--- config.mk ---
export PLATFORM = ihp-sg13g2
export DESIGN_NAME = fetch_prefetch_unit
export DESIGN_NICKNAME = d
export VERILOG_FILES = /design/src/rtl/fetch_prefetch_unit.sv
export SDC_FILE = /design/constraint.sdc
export NUM_CORES = 1
export LEC_CHECK = 0
export ABC_CLOCK_PERIOD_IN_PS = 1700
export BUFFER_PORTS_ARGS = -buffer_cell sg13g2_buf_2
export CAP_MARGIN = 25
export CORE_ASPECT_RATIO = 0.8
export CORE_UTILIZATION = 35
export DETAILED_ROUTE_END_ITERATION = 12
export HOLD_SLACK_MARGIN = 0.1
export SYNTH_ARGS = -nofsm -noshare
export SYNTH_HDL_FRONTEND = slang
export SYNTH_SLANG_ARGS = --single-unit
--- constraint.sdc ---
create_clock -name clk -period 1.7 [get_ports clk]
set_input_delay 0.085 -clock clk [delete_from_list [all_inputs] [get_ports clk]]
set_output_delay 0.085 -clock clk [all_outputs]
set_load 0.02 [all_outputs]
--- src/rtl/fetch_prefetch_unit.sv ---
// fetch_prefetch_unit
// Instruction fetch stage: owns the fetch PC, issues word fetches over a
// req/ack handshake, buffers returned words with their PCs in a small
// prefetch FIFO and hands them to the decoder through valid/ready.
// A taken branch redirects fetch and flushes everything buffered.
module fetch_prefetch_unit #(
  parameter int unsigned DEPTH    = 4,
  parameter logic [31:0] RESET_PC = 32'h0000_0000
) (
  input  logic                    clk,
  input  logic                    rst,
  input  logic                    branch_taken,
  input  logic [31:0]             branch_target,
  output logic                    imem_req,
  output logic [31:0]             imem_addr,
  input  logic                    imem_ack,
  input  logic [31:0]             imem_rdata,
  output logic                    instr_valid,
  input  logic                    instr_ready,
  output logic [31:0]             instru,
  output logic [31:0]             instr_pc,
  output logic [$clog2(DEPTH):0]  fifo_count
);

  localparam int unsigned AW = $clog2(DEPTH);
  localparam int unsigned CW = AW + 1;
  localparam logic [CW-1:0] DEPTH_C = CW'(DEPTH);

  typedef enum logic [1:0] {
    S_IDLE  = 2'd0,
    S_REQ   = 2'd1,
    S_DRAIN = 2'd2
  } state_e;

  // Fetch control state
  state_e         state_q;
  logic [31:0]    fetch_pc_q;
  logic           imem_req_q;
  logic [31:0]    imem_addr_q;

  // Prefetch FIFO state; each entry is {instruction, pc}
  logic [63:0]    mem_q [DEPTH];
  logic [AW-1:0]  wptr_q;
  logic [AW-1:0]  rptr_q;
  logic [CW-1:0]  count_q;
  logic           valid_q;
  logic [31:0]    instru_q;
  logic [31:0]    instr_pc_q;

  // Combinational event decode and next-state values
  logic           xfer;
  logic           pop;
  logic           flush;
  logic           push;
  logic [CW-1:0]  count_pop;
  logic [CW-1:0]  count_d;
  logic [AW-1:0]  rptr_d;
  logic [AW-1:0]  wptr_d;
  logic [63:0]    head_d;
  logic [31:0]    pc_inc;
  logic [31:0]    target;

  // Decode this cycle's transfer/pop/flush and derive next occupancy and head
  always_comb begin
    xfer      = imem_req_q & imem_ack;
    pop       = valid_q & instr_ready;
    flush     = branch_taken;
    // Only a word fetched in REQ is kept; DRAIN returns and flushed
    // transfers are dropped.
    push      = (state_q == S_REQ) & xfer & ~flush;
    count_pop = count_q - CW'(pop);
    count_d   = flush ? '0 : (count_pop + CW'(push));
    rptr_d    = rptr_q + AW'(pop);
    wptr_d    = wptr_q + AW'(push);
    pc_inc    = fetch_pc_q + 32'd4;
    target    = {branch_target[31:2], 2'b00};
    // When the FIFO drains to empty and refills on the same edge, the new
    // head is the word arriving now rather than anything in storage.
    if (push && (rptr_d == wptr_q)) begin
      head_d = {imem_rdata, fetch_pc_q};
    end else begin
      head_d = mem_q[rptr_d];
    end
  end

  // Fetch FSM: state, fetch PC and the registered memory request outputs
  always_ff @(posedge clk or negedge rst) begin
    if (!rst) begin
      state_q     <= S_IDLE;
      fetch_pc_q  <= RESET_PC;
      imem_req_q  <= 1'b0;
      imem_addr_q <= RESET_PC;
    end else begin
      case (state_q)
        S_IDLE: begin
          if (flush) begin
            state_q     <= S_REQ;
            fetch_pc_q  <= target;
            imem_req_q  <= 1'b1;
            imem_addr_q <= target;
          end else if (count_pop < DEPTH_C) begin
            state_q     <= S_REQ;
            imem_req_q  <= 1'b1;
            imem_addr_q <= fetch_pc_q;
          end
        end
        S_REQ: begin
          if (flush) begin
            fetch_pc_q <= target;
            if (xfer) begin
              // Outstanding request just completed; restart at the target.
              imem_addr_q <= target;
            end else begin
              // Request cannot be withdrawn: keep it on the old address and
              // throw the returning word away.
              state_q <= S_DRAIN;
            end
          end else if (xfer) begin
            fetch_pc_q  <= pc_inc;
            imem_addr_q <= pc_inc;
            if (count_d >= DEPTH_C) begin
              state_q    <= S_IDLE;
              imem_req_q <= 1'b0;
            end
          end
        end
        S_DRAIN: begin
          if (flush) begin
            fetch_pc_q <= target;
          end else if (xfer) begin
            state_q     <= S_REQ;
            imem_addr_q <= fetch_pc_q;
          end
        end
        default: begin
          state_q    <= S_IDLE;
          imem_req_q <= 1'b0;
        end
      endcase
    end
  end

  // FIFO storage write; no reset needed since occupancy qualifies the data
  always_ff @(posedge clk) begin
    if (push) begin
      mem_q[wptr_q] <= {imem_rdata, fetch_pc_q};
    end
  end

  // FIFO pointers, occupancy and registered head outputs
  always_ff @(posedge clk or negedge rst) begin
    if (!rst) begin
      wptr_q     <= '0;
      rptr_q     <= '0;
      count_q    <= '0;
      valid_q    <= 1'b0;
      instru_q   <= '0;
      instr_pc_q <= '0;
    end else if (flush) begin
      wptr_q  <= '0;
      rptr_q  <= '0;
      count_q <= '0;
      valid_q <= 1'b0;
    end else begin
      wptr_q  <= wptr_d;
      rptr_q  <= rptr_d;
      count_q <= count_d;
      valid_q <= (count_d != '0);
      // Head outputs hold their last value while the FIFO is empty.
      if (count_d != '0) begin
        instru_q   <= head_d[63:32];
        instr_pc_q <= head_d[31:0];
      end
    end
  end

  assign imem_req    = imem_req_q;
  assign imem_addr   = imem_addr_q;
  assign instr_valid = valid_q;
  assign instru      = instru_q;
  assign instr_pc    = instr_pc_q;
  assign fifo_count  = count_q;

endmodule

==> metrics.txt, run 1 <==
# TYPE chip_impl_metric gauge
chip_impl_metric{name="routed-via-count",unit=""} 18140
chip_impl_info{name="outcome",value="complete, no violations"} 1
chip_impl_metric{name="core_area",unit="mm2"} 0.1128
chip_impl_metric{name="yosys_register_bits",unit=""} 395
chip_impl_metric{name="reg2regPathDepth",unit=""} 8
chip_impl_metric{name="reg2reg_slack",unit="ns"} 0.11
chip_impl_metric{name="worst_path_largest_cell_delay",unit="ns"} 0.26
chip_impl_metric{name="final_util",unit="%"} 43.40
chip_impl_metric{name="layout.cells.non_filler",unit=""} 3018
chip_impl_metric{name="timing.slew.headroom",unit="%"} 85.59
chip_impl_metric{name="yosysSeqAreaShare",unit="%"} 48.33
chip_impl_metric{name="clkSinkCount",unit=""} 395
chip_impl_info{name="regToRegEndpoint",value="imem_addr[26]$_DFFE_PN0P_"} 1
chip_impl_metric{name="routed_wl",unit="um"} 88220
chip_impl_info{name="worst_r2r_startpoint",value="state_q[1]$_DFFE_PN0P_"} 1
chip_impl_metric{name="crit_path_time_final",unit="ns"} 1.593
chip_impl_info{name="critical_path_class",value="register to register"} 1
chip_impl_metric{name="grt_start_max_net_pins",unit=""} 9
chip_impl_info{name="cts_root_buffer",value="sg13g2_buf_16"} 1
chip_impl_info{name="setup.worst_path.end_class",value="register"} 1
chip_impl_info{name="cp_top_family",value="buffers and inverters"} 1
chip_impl_metric{name="final.fill_count",unit=""} 6710
chip_impl_metric{name="mappedNetlistArea",unit="mm2"} 0.04004
chip_impl_info{name="most-common-layout-cells",value="sg13g2_dfrbpq_1 (393), sg13g2_mux2_1 (375), sg13g2_o21ai_1 (298)"} 1
chip_impl_metric{name="synth_simple_gate_area_share",unit="%"} 13.63
chip_impl_metric{name="tritoncts.num_buffers",unit=""} 59
chip_impl_info{name="layout.cells.most_common",value="sg13g2_dfrbpq_1"} 1
chip_impl_metric{name="sequential_cell_area",unit="mm2"} 0.01935
chip_impl_metric{name="grt_first_pass_wirelength",unit="um"} 133900
chip_impl_metric{name="grt_antenna_before_repair",unit=""} 0
chip_impl_metric{name="floorplan.initialDensity",unit="%"} 35.49
chip_impl_metric{name="drt_first_iter_violations",unit=""} 806
chip_impl_metric{name="period_share",unit="%"} 93.73
chip_impl_info{name="worstPathCellList",value="nand2b_1 > buf_1 > buf_1 > buf_1 > nor3_1 > buf_1 > a221oi_1 > nand3b_1"} 1
chip_impl_metric{name="clock_tree.buffer_depth",unit=""} 3
chip_impl_metric{name="post_route_drc",unit=""} 0
chip_impl_metric{name="detail-route-antenna-nets",unit=""} 0
chip_impl_metric{name="fp.dieArea",unit="mm2"} 0.1394
chip_impl_metric{name="cp_data_arrival_time",unit="ns"} 1.76
chip_impl_metric{name="synth_compound_gate_area_share",unit="%"} 12.95
chip_impl_metric{name="pins_over_their_fanout_limit",unit=""} 0
chip_impl_metric{name="tightest_slew",unit="ns"} 0.3614
chip_impl_metric{name="firstDrtPassIters",unit=""} 4
chip_impl_metric{name="timing.max_cap.violations",unit=""} 0
chip_impl_metric{name="grt.overflow.total",unit=""} 0
chip_impl_metric{name="clock.fmax",unit="GHz"} 0.6276
chip_impl_metric{name="drive_gt1_share",unit="%"} 11.99
chip_impl_metric{name="die_w",unit="um"} 413.1
chip_impl_info{name="timing.critical_path.from_type",value="register"} 1
chip_impl_metric{name="gp_congestion",unit=""} 0.4850
chip_impl_info{name="synth_comb_area_leader",value="multiplexers"} 1
chip_impl_metric{name="core.rowCount",unit=""} 79
chip_impl_metric{name="layout-area-overhead-vs-synth",unit="%"} 22.27
chip_impl_metric{name="muxShareOfSynthArea",unit="%"} 17.00
chip_impl_metric{name="finalClockSkew",unit="ns"} 0.008961
chip_impl_metric{name="syn_area_per_cell",unit="um2"} 17.10
chip_impl_metric{name="p_leak",unit="nW"} 4311
chip_impl_metric{name="finish.net_count",unit=""} 3082
chip_impl_info{name="synth.largest_area_cell",value="sg13g2_dfrbpq_1"} 1
chip_impl_metric{name="i_o_pins",unit=""} 170
chip_impl_metric{name="clkLatencyLatePin",unit="ns"} 0.29
chip_impl_metric{name="hpwlAfterDp",unit="um"} 69580
chip_impl_metric{name="vias_in_the_first_global_route",unit=""} 19010
chip_impl_metric{name="syn-instance-count",unit=""} 2341
chip_impl_metric{name="num_tap_cells",unit=""} 0
chip_impl_metric{name="synth-warning-count",unit=""} 1
chip_impl_metric{name="worstPathRequired",unit="ns"} 1.86
chip_impl_metric{name="grt_usage",unit="%"} 8.127
chip_impl_metric{name="routed_via_density",unit=""} 6.009
chip_impl_info{name="rsz0062_at_grt",value="false"} 1
chip_impl_metric{name="post_synth_xor_area_fraction",unit="%"} 0.6889
chip_impl_metric{name="critical_path_buf_inv_count",unit=""} 4
chip_impl_metric{name="final_hold_violation_count",unit=""} 0
chip_impl_metric{name="worst_setup_hold_path_clk_slew",unit="ns"} 0.03
chip_impl_metric{name="cellPowerDensity",unit="mW/mm2"} 817.3
chip_impl_metric{name="fin_hold_ws",unit="ns"} 0.2345
chip_impl_info{name="timing.hold.worst.class",value="input pin to async pin"} 1
chip_impl_info{name="crit_top_cell",value="sg13g2_buf_1"} 1
chip_impl_info{name="yosys-top-cells-area",value="sg13g2_dfrbpq_1 (48%), sg13g2_mux2_1 (17%), sg13g2_o21ai_1 (6.8%), sg13g2_buf_1 (3.7%), sg13g2_nor3_1 (3.5%)"} 1
chip_impl_metric{name="area_of_the_multi_input_gates",unit="mm2"} 0.01774
chip_impl_metric{name="timing_max_transition_violations_final",unit=""} 0
chip_impl_metric{name="dp.cells",unit=""} 2885
chip_impl_info{name="crit_path_top_delay_cell",value="sg13g2_dfrbpq_1"} 1
chip_impl_metric{name="finalSetupViolCount",unit=""} 0
chip_impl_metric{name="final.setup.tns",unit="ns"} 0
chip_impl_metric{name="port_buffers",unit=""} 167
chip_impl_metric{name="irDropWorstVdd",unit="uV"} 16630
chip_impl_metric{name="routed_wire_length_per_instance",unit="um"} 29.23
chip_impl_metric{name="h-tree-depth",unit=""} 3
chip_impl_info{name="tritoncts",value="built"} 1
chip_impl_metric{name="crit_fanout",unit=""} 8
chip_impl_metric{name="fraction_of_synthesized_cell_area_taken_by_the_top_area_cell_type",unit="%"} 48.33
chip_impl_metric{name="diodes",unit=""} 0
chip_impl_metric{name="count_of_different_cell_masters_after_synthesis",unit=""} 33
chip_impl_metric{name="die_h",unit="um"} 337.5
## power by group
group          switching, mW  internal [mW]
clock network           2.90           5.64
logic                   7.14           6.08
registers               1.24           17.0
## how the worst max path moves through the flow
| stage | endpoint | cells past startpoint | start | slack (ns) |
|---|---|---|---|---|
| 2_1_floorplan | fetch_pc_q[30]$_DFFE_PN0P_ | 9 | fetch_pc_q[5]$_DFFE_PN0P_ | 0.16 |
| 3_3_place_gp | instru[14]$_DFFE_PN0P_ | 10 | instr_valid$_DFF_PN0_ | 0.09 |
| 3_5_place_dp | instru[17]$_DFFE_PN0P_ | 10 | instr_valid$_DFF_PN0_ | 0.07 |
| 4_1_cts | instr_pc[6]$_DFFE_PN0P_ | 8 | instr_valid$_DFF_PN0_ | 0.04 |
| 5_1_grt | instru[23]$_DFFE_PN0P_ | 10 | state_q[0]$_DFFE_PN0P_ | 0.008 |
| 6_report | imem_addr[26]$_DFFE_PN0P_ | 8 | state_q[1]$_DFFE_PN0P_ | 0.11 |
## synth_stat cells
master / count
sg13g2_nor4_1: 8
sg13g2_nor2_1: 118
sg13g2_dfrbpq_1: 395
sg13g2_a221oi_1: 25
sg13g2_xor2_1: 4
sg13g2_or4_1: 3
sg13g2_buf_16: 1
sg13g2_nand3b_1: 4
sg13g2_and4_1: 6
sg13g2_o21ai_1: 298
sg13g2_nand2_2: 1
sg13g2_tiehi: 1
sg13g2_buf_1: 206
sg13g2_or3_1: 1
sg13g2_a22oi_1: 84
sg13g2_nor2b_1: 9
sg13g2_buf_8: 10
sg13g2_nand2b_1: 8
sg13g2_xnor2_1: 15
sg13g2_a21oi_1: 115
sg13g2_nor3_1: 153
sg13g2_buf_2: 63
sg13g2_inv_1: 98
sg13g2_nand3_1: 30
sg13g2_buf_4: 5
sg13g2_mux2_1: 375
sg13g2_nand4_1: 14
sg13g2_and2_1: 8
sg13g2_nand2_1: 132
sg13g2_a21o_1: 13
sg13g2_nor4_2: 3
sg13g2_and3_1: 6
sg13g2_or2_1: 129
## per-layer routing
metal	track usage [%]	up-vias	routed length, um	part of all wire, %
Metal5	0	-	58	0.066
Metal4	0	4	1730	2.0
Metal3	14.54	294	42810	49
Metal2	18.26	8314	43620	49
Metal1	-	9524	-	-
## layout make-up
type                    instances  share of cell area [%]
repair buffers                641                   13.22
tie cells                     256                   3.795
inverters                      98                   1.090
flip-flops and latches        395                   39.54
multi-input cells            1562                   36.25
clock buffers                  66                   6.115
## state kept, by name, summed over array words and instances (netlist names)
| name | count |
|---|---|
| rptr_q | 2 |
| mem_q | 256 |
| instru | 32 |
| imem_req | 1 |
| fifo_count | 3 |
| state_q | 2 |
| instr_pc | 32 |
| imem_addr | 32 |
| wptr_q | 2 |
| instr_valid | 1 |
| fetch_pc_q | 32 |
## stage by stage
stage / cell area, um2 / total power [mW] / setup slack [ns]
2_1_floorplan: 41890 / 27.09 / 0.1560
3_3_place_gp: 44870 / 31.29 / 0.08719
3_5_place_dp: 44870 / 31.50 / 0.07413
4_1_cts: 48910 / 40.16 / 0.03989
5_1_grt: 48950 / 42.10 / 0.008450
6_report: 48950 / 40.01 / 0.1065
## repair_timing
action | 4_1_cts | 5_1_grt
hold endpoints to repair | 219 | 0
setup endpoints to repair | 0 | 59
resized for setup | 0 | 7
hold buffers | 64 | 0
setup buffers | 0 | 3
## kinds of logic (layout without fill, tap and decap cells)
kind of cell | count (synthesis) | in the layout
flops | 395 | 395
mux | 375 | 375
other cells | 1 | 256
xor+xnor | 19 | 19
buf+inv | 383 | 805
simple gates | 633 | 633
compound gates | 535 | 535
Note: power is estimated with default switching activity, not from simulation.
==> inputs of run 2 (changes only) <==
- CORE_ASPECT_RATIO: 0.8 -> 1.75
- PLACE_DENSITY_LB_ADDON: default -> 0.3
- SKIP_LAST_GASP: default -> 1
==> run 2 against run 1 <==
  * Global-route usage increased by 0.47 points
  * Register-to-register slack about the same
  * Critical path depth is 2 higher
  * Sequential share of layout area shrank 0.096 points
  * Maximum frequency down 4.4%
  * Cell count grew 0.30%
  * Worst setup slack lost 0.074 ns
  * Sequential power about the same
  * Highest routed layer unchanged
==> metrics.txt, run 2 (same netlist as run 1, synthesis figures left out) <==
# TYPE chip_impl_metric gauge
chip_impl_metric{name="floorplan.initialDensity",unit="%"} 35.45
chip_impl_metric{name="routed_wl",unit="um"} 94250
chip_impl_metric{name="grt_usage",unit="%"} 8.597
chip_impl_info{name="top_usage_layer",value="Metal2"} 1
chip_impl_info{name="tritoncts",value="built"} 1
chip_impl_metric{name="post_route_drc",unit=""} 0
chip_impl_metric{name="crit_fanout",unit=""} 8
chip_impl_metric{name="grt_start_max_net_pins",unit=""} 9
chip_impl_metric{name="worstPathRequired",unit="ns"} 1.87
chip_impl_metric{name="routed-via-count",unit=""} 19070
chip_impl_metric{name="clock_tree.buffer_depth",unit=""} 3
chip_impl_info{name="outcome",value="complete, no violations"} 1
chip_impl_info{name="timing.hold.worst.class",value="input pin to async pin"} 1
chip_impl_metric{name="routed_wire_length_per_instance",unit="um"} 31.14
chip_impl_metric{name="grt_antenna_before_repair",unit=""} 0
chip_impl_metric{name="finish.net_count",unit=""} 3091
chip_impl_info{name="timing.critical_path.from_type",value="input pin"} 1
chip_impl_metric{name="timing.max_cap.violations",unit=""} 0
chip_impl_metric{name="cp_data_arrival_time",unit="ns"} 1.84
chip_impl_info{name="critical_path_class",value="input pin to register"} 1
chip_impl_metric{name="final.setup.tns",unit="ns"} 0
chip_impl_metric{name="gp_congestion",unit=""} 0.5066
chip_impl_metric{name="tritoncts.num_buffers",unit=""} 59
chip_impl_info{name="largest_register",value="mem_q"} 1
chip_impl_metric{name="grt.metal4_usage",unit="%"} 0.3930
chip_impl_metric{name="pre_cts_ws",unit="ns"} 0.02414
chip_impl_metric{name="largest_register_ffs",unit=""} 256
chip_impl_metric{name="diodes",unit=""} 0
chip_impl_metric{name="fin_hold_ws",unit="ns"} 0.1652
chip_impl_metric{name="hpwlAfterDp",unit="um"} 74060
chip_impl_metric{name="finalInstanceArea",unit="mm2"} 0.04907
chip_impl_metric{name="drive_gt1_share",unit="%"} 12.62
chip_impl_metric{name="grt.overflow.total",unit=""} 0
chip_impl_metric{name="cellPowerDensity",unit="mW/mm2"} 823.2
chip_impl_metric{name="die_h",unit="um"} 482.4
chip_impl_metric{name="worst_setup_hold_path_clk_slew",unit="ns"} 0.03
chip_impl_metric{name="port_buffers",unit=""} 167
chip_impl_metric{name="fp.dieArea",unit="mm2"} 0.1402
chip_impl_metric{name="pins_over_their_fanout_limit",unit=""} 0
chip_impl_info{name="rsz0062_at_grt",value="true"} 1
chip_impl_metric{name="i_o_pins",unit=""} 170
chip_impl_metric{name="core.rowCount",unit=""} 117
chip_impl_metric{name="global_route.usage.metal3",unit="%"} 11.72
chip_impl_metric{name="dpl-instance-area",unit="mm2"} 0.04493
chip_impl_metric{name="clkLatencyLatePin",unit="ns"} 0.29
chip_impl_metric{name="h-tree-depth",unit=""} 3
chip_impl_metric{name="final_hold_violation_count",unit=""} 0
chip_impl_metric{name="reg2regPathDepth",unit=""} 9
chip_impl_info{name="most-common-layout-cells",value="sg13g2_dfrbpq_1 (394), sg13g2_mux2_1 (375), sg13g2_o21ai_1 (298)"} 1
chip_impl_metric{name="post-route-worst-setup-slack",unit="ns"} 0.03289
chip_impl_metric{name="drt_first_iter_violations",unit=""} 1298
chip_impl_metric{name="die_w",unit="um"} 290.7
chip_impl_metric{name="detail-route-antenna-nets",unit=""} 0
chip_impl_metric{name="clkSinkCount",unit=""} 395
chip_impl_metric{name="crit_path_time_final",unit="ns"} 1.667
chip_impl_metric{name="firstDrtPassIters",unit=""} 5
chip_impl_metric{name="p_leak",unit="nW"} 4297
chip_impl_metric{name="layout-area-overhead-vs-synth",unit="%"} 22.55
chip_impl_metric{name="period_share",unit="%"} 98.07
chip_impl_info{name="worst_r2r_startpoint",value="rptr_q[1]$_DFF_PN0_"} 1
chip_impl_info{name="regToRegEndpoint",value="instru[24]$_DFFE_PN0P_"} 1
chip_impl_metric{name="finalSetupViolCount",unit=""} 0
chip_impl_metric{name="irDropWorstVdd",unit="uV"} 18660
chip_impl_info{name="setup.worst_path.end_class",value="register"} 1
chip_impl_metric{name="use_metal2",unit="%"} 23.44
chip_impl_metric{name="routed_via_density",unit=""} 6.300
chip_impl_metric{name="tightest_slew",unit="ns"} 0.4682
chip_impl_info{name="layout.cells.most_common",value="sg13g2_dfrbpq_1"} 1
chip_impl_info{name="cts_root_buffer",value="sg13g2_buf_16"} 1
chip_impl_metric{name="timing_max_transition_violations_final",unit=""} 0
chip_impl_metric{name="reg2reg_slack",unit="ns"} 0.10
chip_impl_metric{name="clock.fmax",unit="GHz"} 0.5998
chip_impl_metric{name="grt_first_pass_wirelength",unit="um"} 141600
chip_impl_metric{name="finalClockSkew",unit="ns"} 0.01066
chip_impl_metric{name="vias_in_the_first_global_route",unit=""} 19160
chip_impl_metric{name="timing.slew.headroom",unit="%"} 81.33
chip_impl_metric{name="layout.cells.non_filler",unit=""} 3027
chip_impl_metric{name="core_area",unit="mm2"} 0.1129
chip_impl_metric{name="dp.cells",unit=""} 2888
chip_impl_metric{name="num_tap_cells",unit=""} 0
run 2: timing repair:
item | 4_1_cts | 5_1_grt
hold buffers | 63 | 0
setup buffers | 0 | 10
setup endpoints to repair | 0 | 84
endpoints found under the hold margin | 214 | 0
resized for setup | 0 | 15
run 2: how the worst max path moves through the flow:
stage / from / to / slack (ns) / depth (start not counted)
finish: imem_ack / instr_pc[15]$_DFFE_PN0P_ / 0.03 / 10
global route: instr_valid$_DFF_PN0_ / instr_pc[19]$_DFFE_PN0P_ / -0.03 / 9
CTS: imem_ack / instru[27]$_DFFE_PN0P_ / 0.008 / 10
detailed placement: rptr_q[0]$_DFF_PN0_ / instr_pc[6]$_DFFE_PN0P_ / 0.02 / 9
global placement: rptr_q[0]$_DFF_PN0_ / instr_pc[3]$_DFFE_PN0P_ / 0.05 / 9
floorplan: fetch_pc_q[5]$_DFFE_PN0P_ / fetch_pc_q[30]$_DFFE_PN0P_ / 0.16 / 9
run 2: final cells by class:
cell class                      count  area (um2)
Clock buffer                       66        2994
Fill cell                        6769       63870
Inverter                           98       535.2
Multi-Input combinational cell   1562       17750
Sequential cell                   395       19350
Tie cell                          256        1858
Timing Repair Buffer              650        6583
run 2: power by group:
part | internal [mW] | switching [mW]
Combinational | 6.13 | 7.44
Sequential | 17.0 | 1.24
Clock | 5.64 | 2.93
run 2: layer usage:
| metal | wire length [um] | part of all wire, % | vias to the layer above |
|---|---|---|---|
| Metal5 | 51 | 0.054 | - |
| Metal4 | 4525 | 4.8 | 8 |
| Metal3 | 36310 | 39 | 667 |
| Metal2 | 53360 | 57 | 8835 |
| Metal1 | - | - | 9561 |
run 2: critical path, stage by stage:
cell	delay [ns]
sg13g2_dlygate4sd3_1	0.39
sg13g2_buf_2	0.10
sg13g2_and2_1	0.10
sg13g2_nand3_1	0.20
sg13g2_nand4_1	0.12
sg13g2_o21ai_1	0.08
sg13g2_nor2_1	0.20
sg13g2_buf_4	0.23
sg13g2_buf_4	0.15
sg13g2_mux2_1	0.16
run 2: per-stage QoR:
stage	util (%)	total power [mW]
final	43.45	40.39
after global routing	43.45	42.42
after CTS	43.35	40.54
after detailed placement	39.79	31.79
after global placement	39.79	31.45
after floorplan	-	27.09
==> inputs of run 3 (changes only) <==
- CELL_PAD_IN_SITES_DETAIL_PLACEMENT: default -> 1
- CELL_PAD_IN_SITES_GLOBAL_PLACEMENT: default -> 2
- PLACE_DENSITY: default -> 0.73
- PLACE_DENSITY_LB_ADDON: 0.3 -> default
==> run 3 against run 2 <==
  * Critical path depth is 1 lower
  * Total power rose by 0.17%
  * First-iteration DRC count fell by 20%
  * Sequential share of layout area is 0.20 points higher
  * Die area unchanged
  * Global-route usage is 0.60 points higher
  * Via count shrank 1.6%
  * Worst hold slack improved by 0.011 ns
  * Core utilization fell by 0.23 points
  * Clock power barely moved
  * Routed wire length rose by 6.1%
  * Critical path type is now register to register
  * Largest power group unchanged
==> metrics.txt, run 3 (same netlist as run 1, synthesis figures left out) <==
# TYPE chip_impl_metric gauge
chip_impl_info{name="outcome",value="complete, no violations"} 1
chip_impl_metric{name="timing.max_cap.violations",unit=""} 0
chip_impl_metric{name="clkSinkCount",unit=""} 395
chip_impl_metric{name="num_tap_cells",unit=""} 0
chip_impl_metric{name="grt_first_pass_wirelength",unit="um"} 150400
chip_impl_metric{name="clock.fmax",unit="GHz"} 0.6213
chip_impl_metric{name="worstPathRequired",unit="ns"} 1.88
chip_impl_metric{name="i_o_pins",unit=""} 170
chip_impl_metric{name="final.fill_count",unit=""} 7599
chip_impl_metric{name="diodes",unit=""} 0
chip_impl_metric{name="clock_tree.buffer_depth",unit=""} 3
chip_impl_metric{name="cp_data_arrival_time",unit="ns"} 1.78
chip_impl_metric{name="reg2reg_slack",unit="ns"} 0.09
chip_impl_metric{name="final_hold_violation_count",unit=""} 0
chip_impl_metric{name="firstDrtPassIters",unit=""} 5
chip_impl_metric{name="sequentialPowerShare",unit="%"} 45.3
chip_impl_info{name="worstHoldStart",value="branch_taken"} 1
chip_impl_metric{name="tritoncts.num_buffers",unit=""} 59
chip_impl_info{name="timing.critical_path.from_type",value="register"} 1
chip_impl_metric{name="floorplan.initialDensity",unit="%"} 35.45
chip_impl_metric{name="grt_start_max_net_pins",unit=""} 9
chip_impl_metric{name="routed_wire_length_per_instance",unit="um"} 33.17
chip_impl_info{name="cts_root_buffer",value="sg13g2_buf_16"} 1
chip_impl_metric{name="total_switching_power",unit="mW"} 11.79
chip_impl_info{name="largest_register",value="mem_q"} 1
chip_impl_metric{name="power.share.switching",unit="%"} 29.13
chip_impl_metric{name="die_w",unit="um"} 290.7
chip_impl_metric{name="irDropWorstVdd",unit="uV"} 11180
chip_impl_metric{name="fin_hold_ws",unit="ns"} 0.1761
chip_impl_metric{name="p_clk_share",unit="%"} 21.2
chip_impl_metric{name="fp.dieArea",unit="mm2"} 0.1402
chip_impl_metric{name="finalClockSkew",unit="ns"} 0.008706
chip_impl_metric{name="detail-route-antenna-nets",unit=""} 0
chip_impl_metric{name="logic_gate_share_of_total_power",unit="%"} 33.5
chip_impl_info{name="layout.cells.most_common",value="sg13g2_dfrbpq_1"} 1
chip_impl_metric{name="port_buffers",unit=""} 167
chip_impl_metric{name="h-tree-depth",unit=""} 3
chip_impl_info{name="worst_r2r_startpoint",value="state_q[0]$_DFFE_PN0P_"} 1
chip_impl_metric{name="tightest_slew",unit="ns"} 0.3599
chip_impl_info{name="critPathLaunch",value="state_q[0]$_DFFE_PN0P_"} 1
chip_impl_metric{name="area_of_the_multi_input_gates",unit="mm2"} 0.01777
chip_impl_info{name="rsz0062_at_grt",value="true"} 1
chip_impl_metric{name="crit_path_time_final",unit="ns"} 1.610
chip_impl_metric{name="period_share",unit="%"} 94.68
chip_impl_metric{name="drt_first_iter_violations",unit=""} 1038
chip_impl_metric{name="drive_gt1_share",unit="%"} 12.74
chip_impl_metric{name="grt_antenna_before_repair",unit=""} 0
chip_impl_metric{name="grt_usage",unit="%"} 9.200
chip_impl_metric{name="hpwlAfterDp",unit="um"} 78540
chip_impl_metric{name="routed-via-count",unit=""} 18770
chip_impl_metric{name="core_area",unit="mm2"} 0.1129
chip_impl_metric{name="cellPowerDensity",unit="mW/mm2"} 828.9
chip_impl_metric{name="post-route-worst-setup-slack",unit="ns"} 0.09040
chip_impl_info{name="tritoncts",value="built"} 1
chip_impl_metric{name="power.internal",unit="mW"} 28.67
chip_impl_metric{name="pins_over_their_fanout_limit",unit=""} 0
chip_impl_metric{name="die_h",unit="um"} 482.4
chip_impl_metric{name="timing.slew.headroom",unit="%"} 85.65
chip_impl_metric{name="total_power",unit="mW"} 40.46
chip_impl_metric{name="finalInstanceArea",unit="mm2"} 0.04881
chip_impl_info{name="most-common-layout-cells",value="sg13g2_dfrbpq_1 (395), sg13g2_mux2_1 (374), sg13g2_o21ai_1 (298)"} 1
chip_impl_metric{name="sequential_cell_area",unit="mm2"} 0.01935
chip_impl_metric{name="dpl-instance-area",unit="mm2"} 0.04463
chip_impl_metric{name="finish.net_count",unit=""} 3078
chip_impl_metric{name="gp_congestion",unit=""} 0.5038
chip_impl_metric{name="grt.overflow.total",unit=""} 0
chip_impl_metric{name="clkLatencyLatePin",unit="ns"} 0.30
chip_impl_metric{name="finalSetupViolCount",unit=""} 0
chip_impl_metric{name="routed_via_density",unit=""} 6.226
chip_impl_metric{name="vias_in_the_first_global_route",unit=""} 19760
chip_impl_info{name="setup.worst_path.end_class",value="register"} 1
chip_impl_info{name="timing.hold.worst.class",value="input pin to register"} 1
chip_impl_metric{name="crit_fanout",unit=""} 8
chip_impl_metric{name="worst_setup_hold_path_clk_slew",unit="ns"} 0.03
chip_impl_metric{name="core.rowCount",unit=""} 117
chip_impl_metric{name="timing_max_transition_violations_final",unit=""} 0
chip_impl_metric{name="p_leak",unit="nW"} 4060
chip_impl_metric{name="post_route_drc",unit=""} 0
chip_impl_metric{name="layout-area-overhead-vs-synth",unit="%"} 21.92
chip_impl_metric{name="largest_register_ffs",unit=""} 256
chip_impl_info{name="critical_path_class",value="register to register"} 1
chip_impl_metric{name="routed_wl",unit="um"} 99960
chip_impl_metric{name="pre_cts_ws",unit="ns"} 0.005633
[run 3: cell types whose count changed in the layout (fill, tap and decap cells not counted), moves of 2 or more]
cell and delta:
sg13g2_buf_16 -2, sg13g2_nor2_1 -3, sg13g2_a21oi_1 -2, sg13g2_buf_8 -9, sg13g2_buf_4 +3, sg13g2_nor2_2 +3, sg13g2_buf_1 -13, sg13g2_a21oi_2 +2
sg13g2_buf_2 +7
[run 3: worst paths after layout]
check,end,cells after the start
worst max-delay path,imem_addr[30]$_DFFE_PN0P_,9
worst min-delay path,imem_addr[13]$_DFFE_PN0P_,4
worst max register to register,imem_addr[30]$_DFFE_PN0P_,9
worst min register to register,mem_q[1][2]$_DFFE_PP_,2
max in group asynchronous,instru[13]$_DFFE_PN0P_,3
min in group asynchronous,state_q[1]$_DFFE_PN0P_,2
[run 3: final cells by class]
cell class,count,area share (%)
clock buffers,66,6.133
inverters,98,1.093
multi-input cells,1562,36.40
flip-flops and latches,395,39.64
tie cells,256,3.806
repair buffers,637,12.92
[run 3: timing repair]
item                                   in CTS  in global routing
endpoints found under the hold margin     213                  0
pin swaps                                   0                  3
setup buffers                               0                  2
gates resized for setup                     1                 32
hold buffers                               64                  0
setup endpoints to repair                   1                152
[run 3: stage by stage]
step                TNS (ns)  util, %  std cells
CTS                        0    43.10       3012
global route        -0.02602    43.22       3014
detailed placement         0    39.52       2882
finish                     0    43.22       3014
floorplan                  0        -       2596
global placement           0    39.52       2882
[run 3: worst max-delay path, cell delays in order (launching register included)]
cell             delay [ns]
sg13g2_dfrbpq_1        0.18
sg13g2_buf_1           0.14
sg13g2_nand2b_1        0.13
sg13g2_buf_1           0.20
sg13g2_buf_1           0.18
sg13g2_buf_1           0.20
sg13g2_a21oi_1         0.12
sg13g2_a221oi_1        0.06
sg13g2_a221oi_1        0.15
sg13g2_nor2b_1         0.13
[run 3: power by group through the flow]
| stage | clock [mW] | sequential (mW) | combinational [mW] |
|---|---|---|---|
| floorplan | 0 | 18.5 | 8.63 |
| global placement | 0 | 18.4 | 13.1 |
| detailed placement | 0 | 18.5 | 13.4 |
| CTS | 8.66 | 18.4 | 13.6 |
| global route | 9.01 | 18.6 | 15.0 |
| finish | 8.56 | 18.3 | 13.6 |
[run 3: layer usage]
metal / vias to the layer above / GRT usage [%] / wire (um)
Metal5: - / 0 / 14
Metal2: 8847 / 25.11 / 58790
Metal3: 371 / 12.63 / 38330
Metal1: 9544 / - / -
Metal4: 4 / 0.2880 / 2824
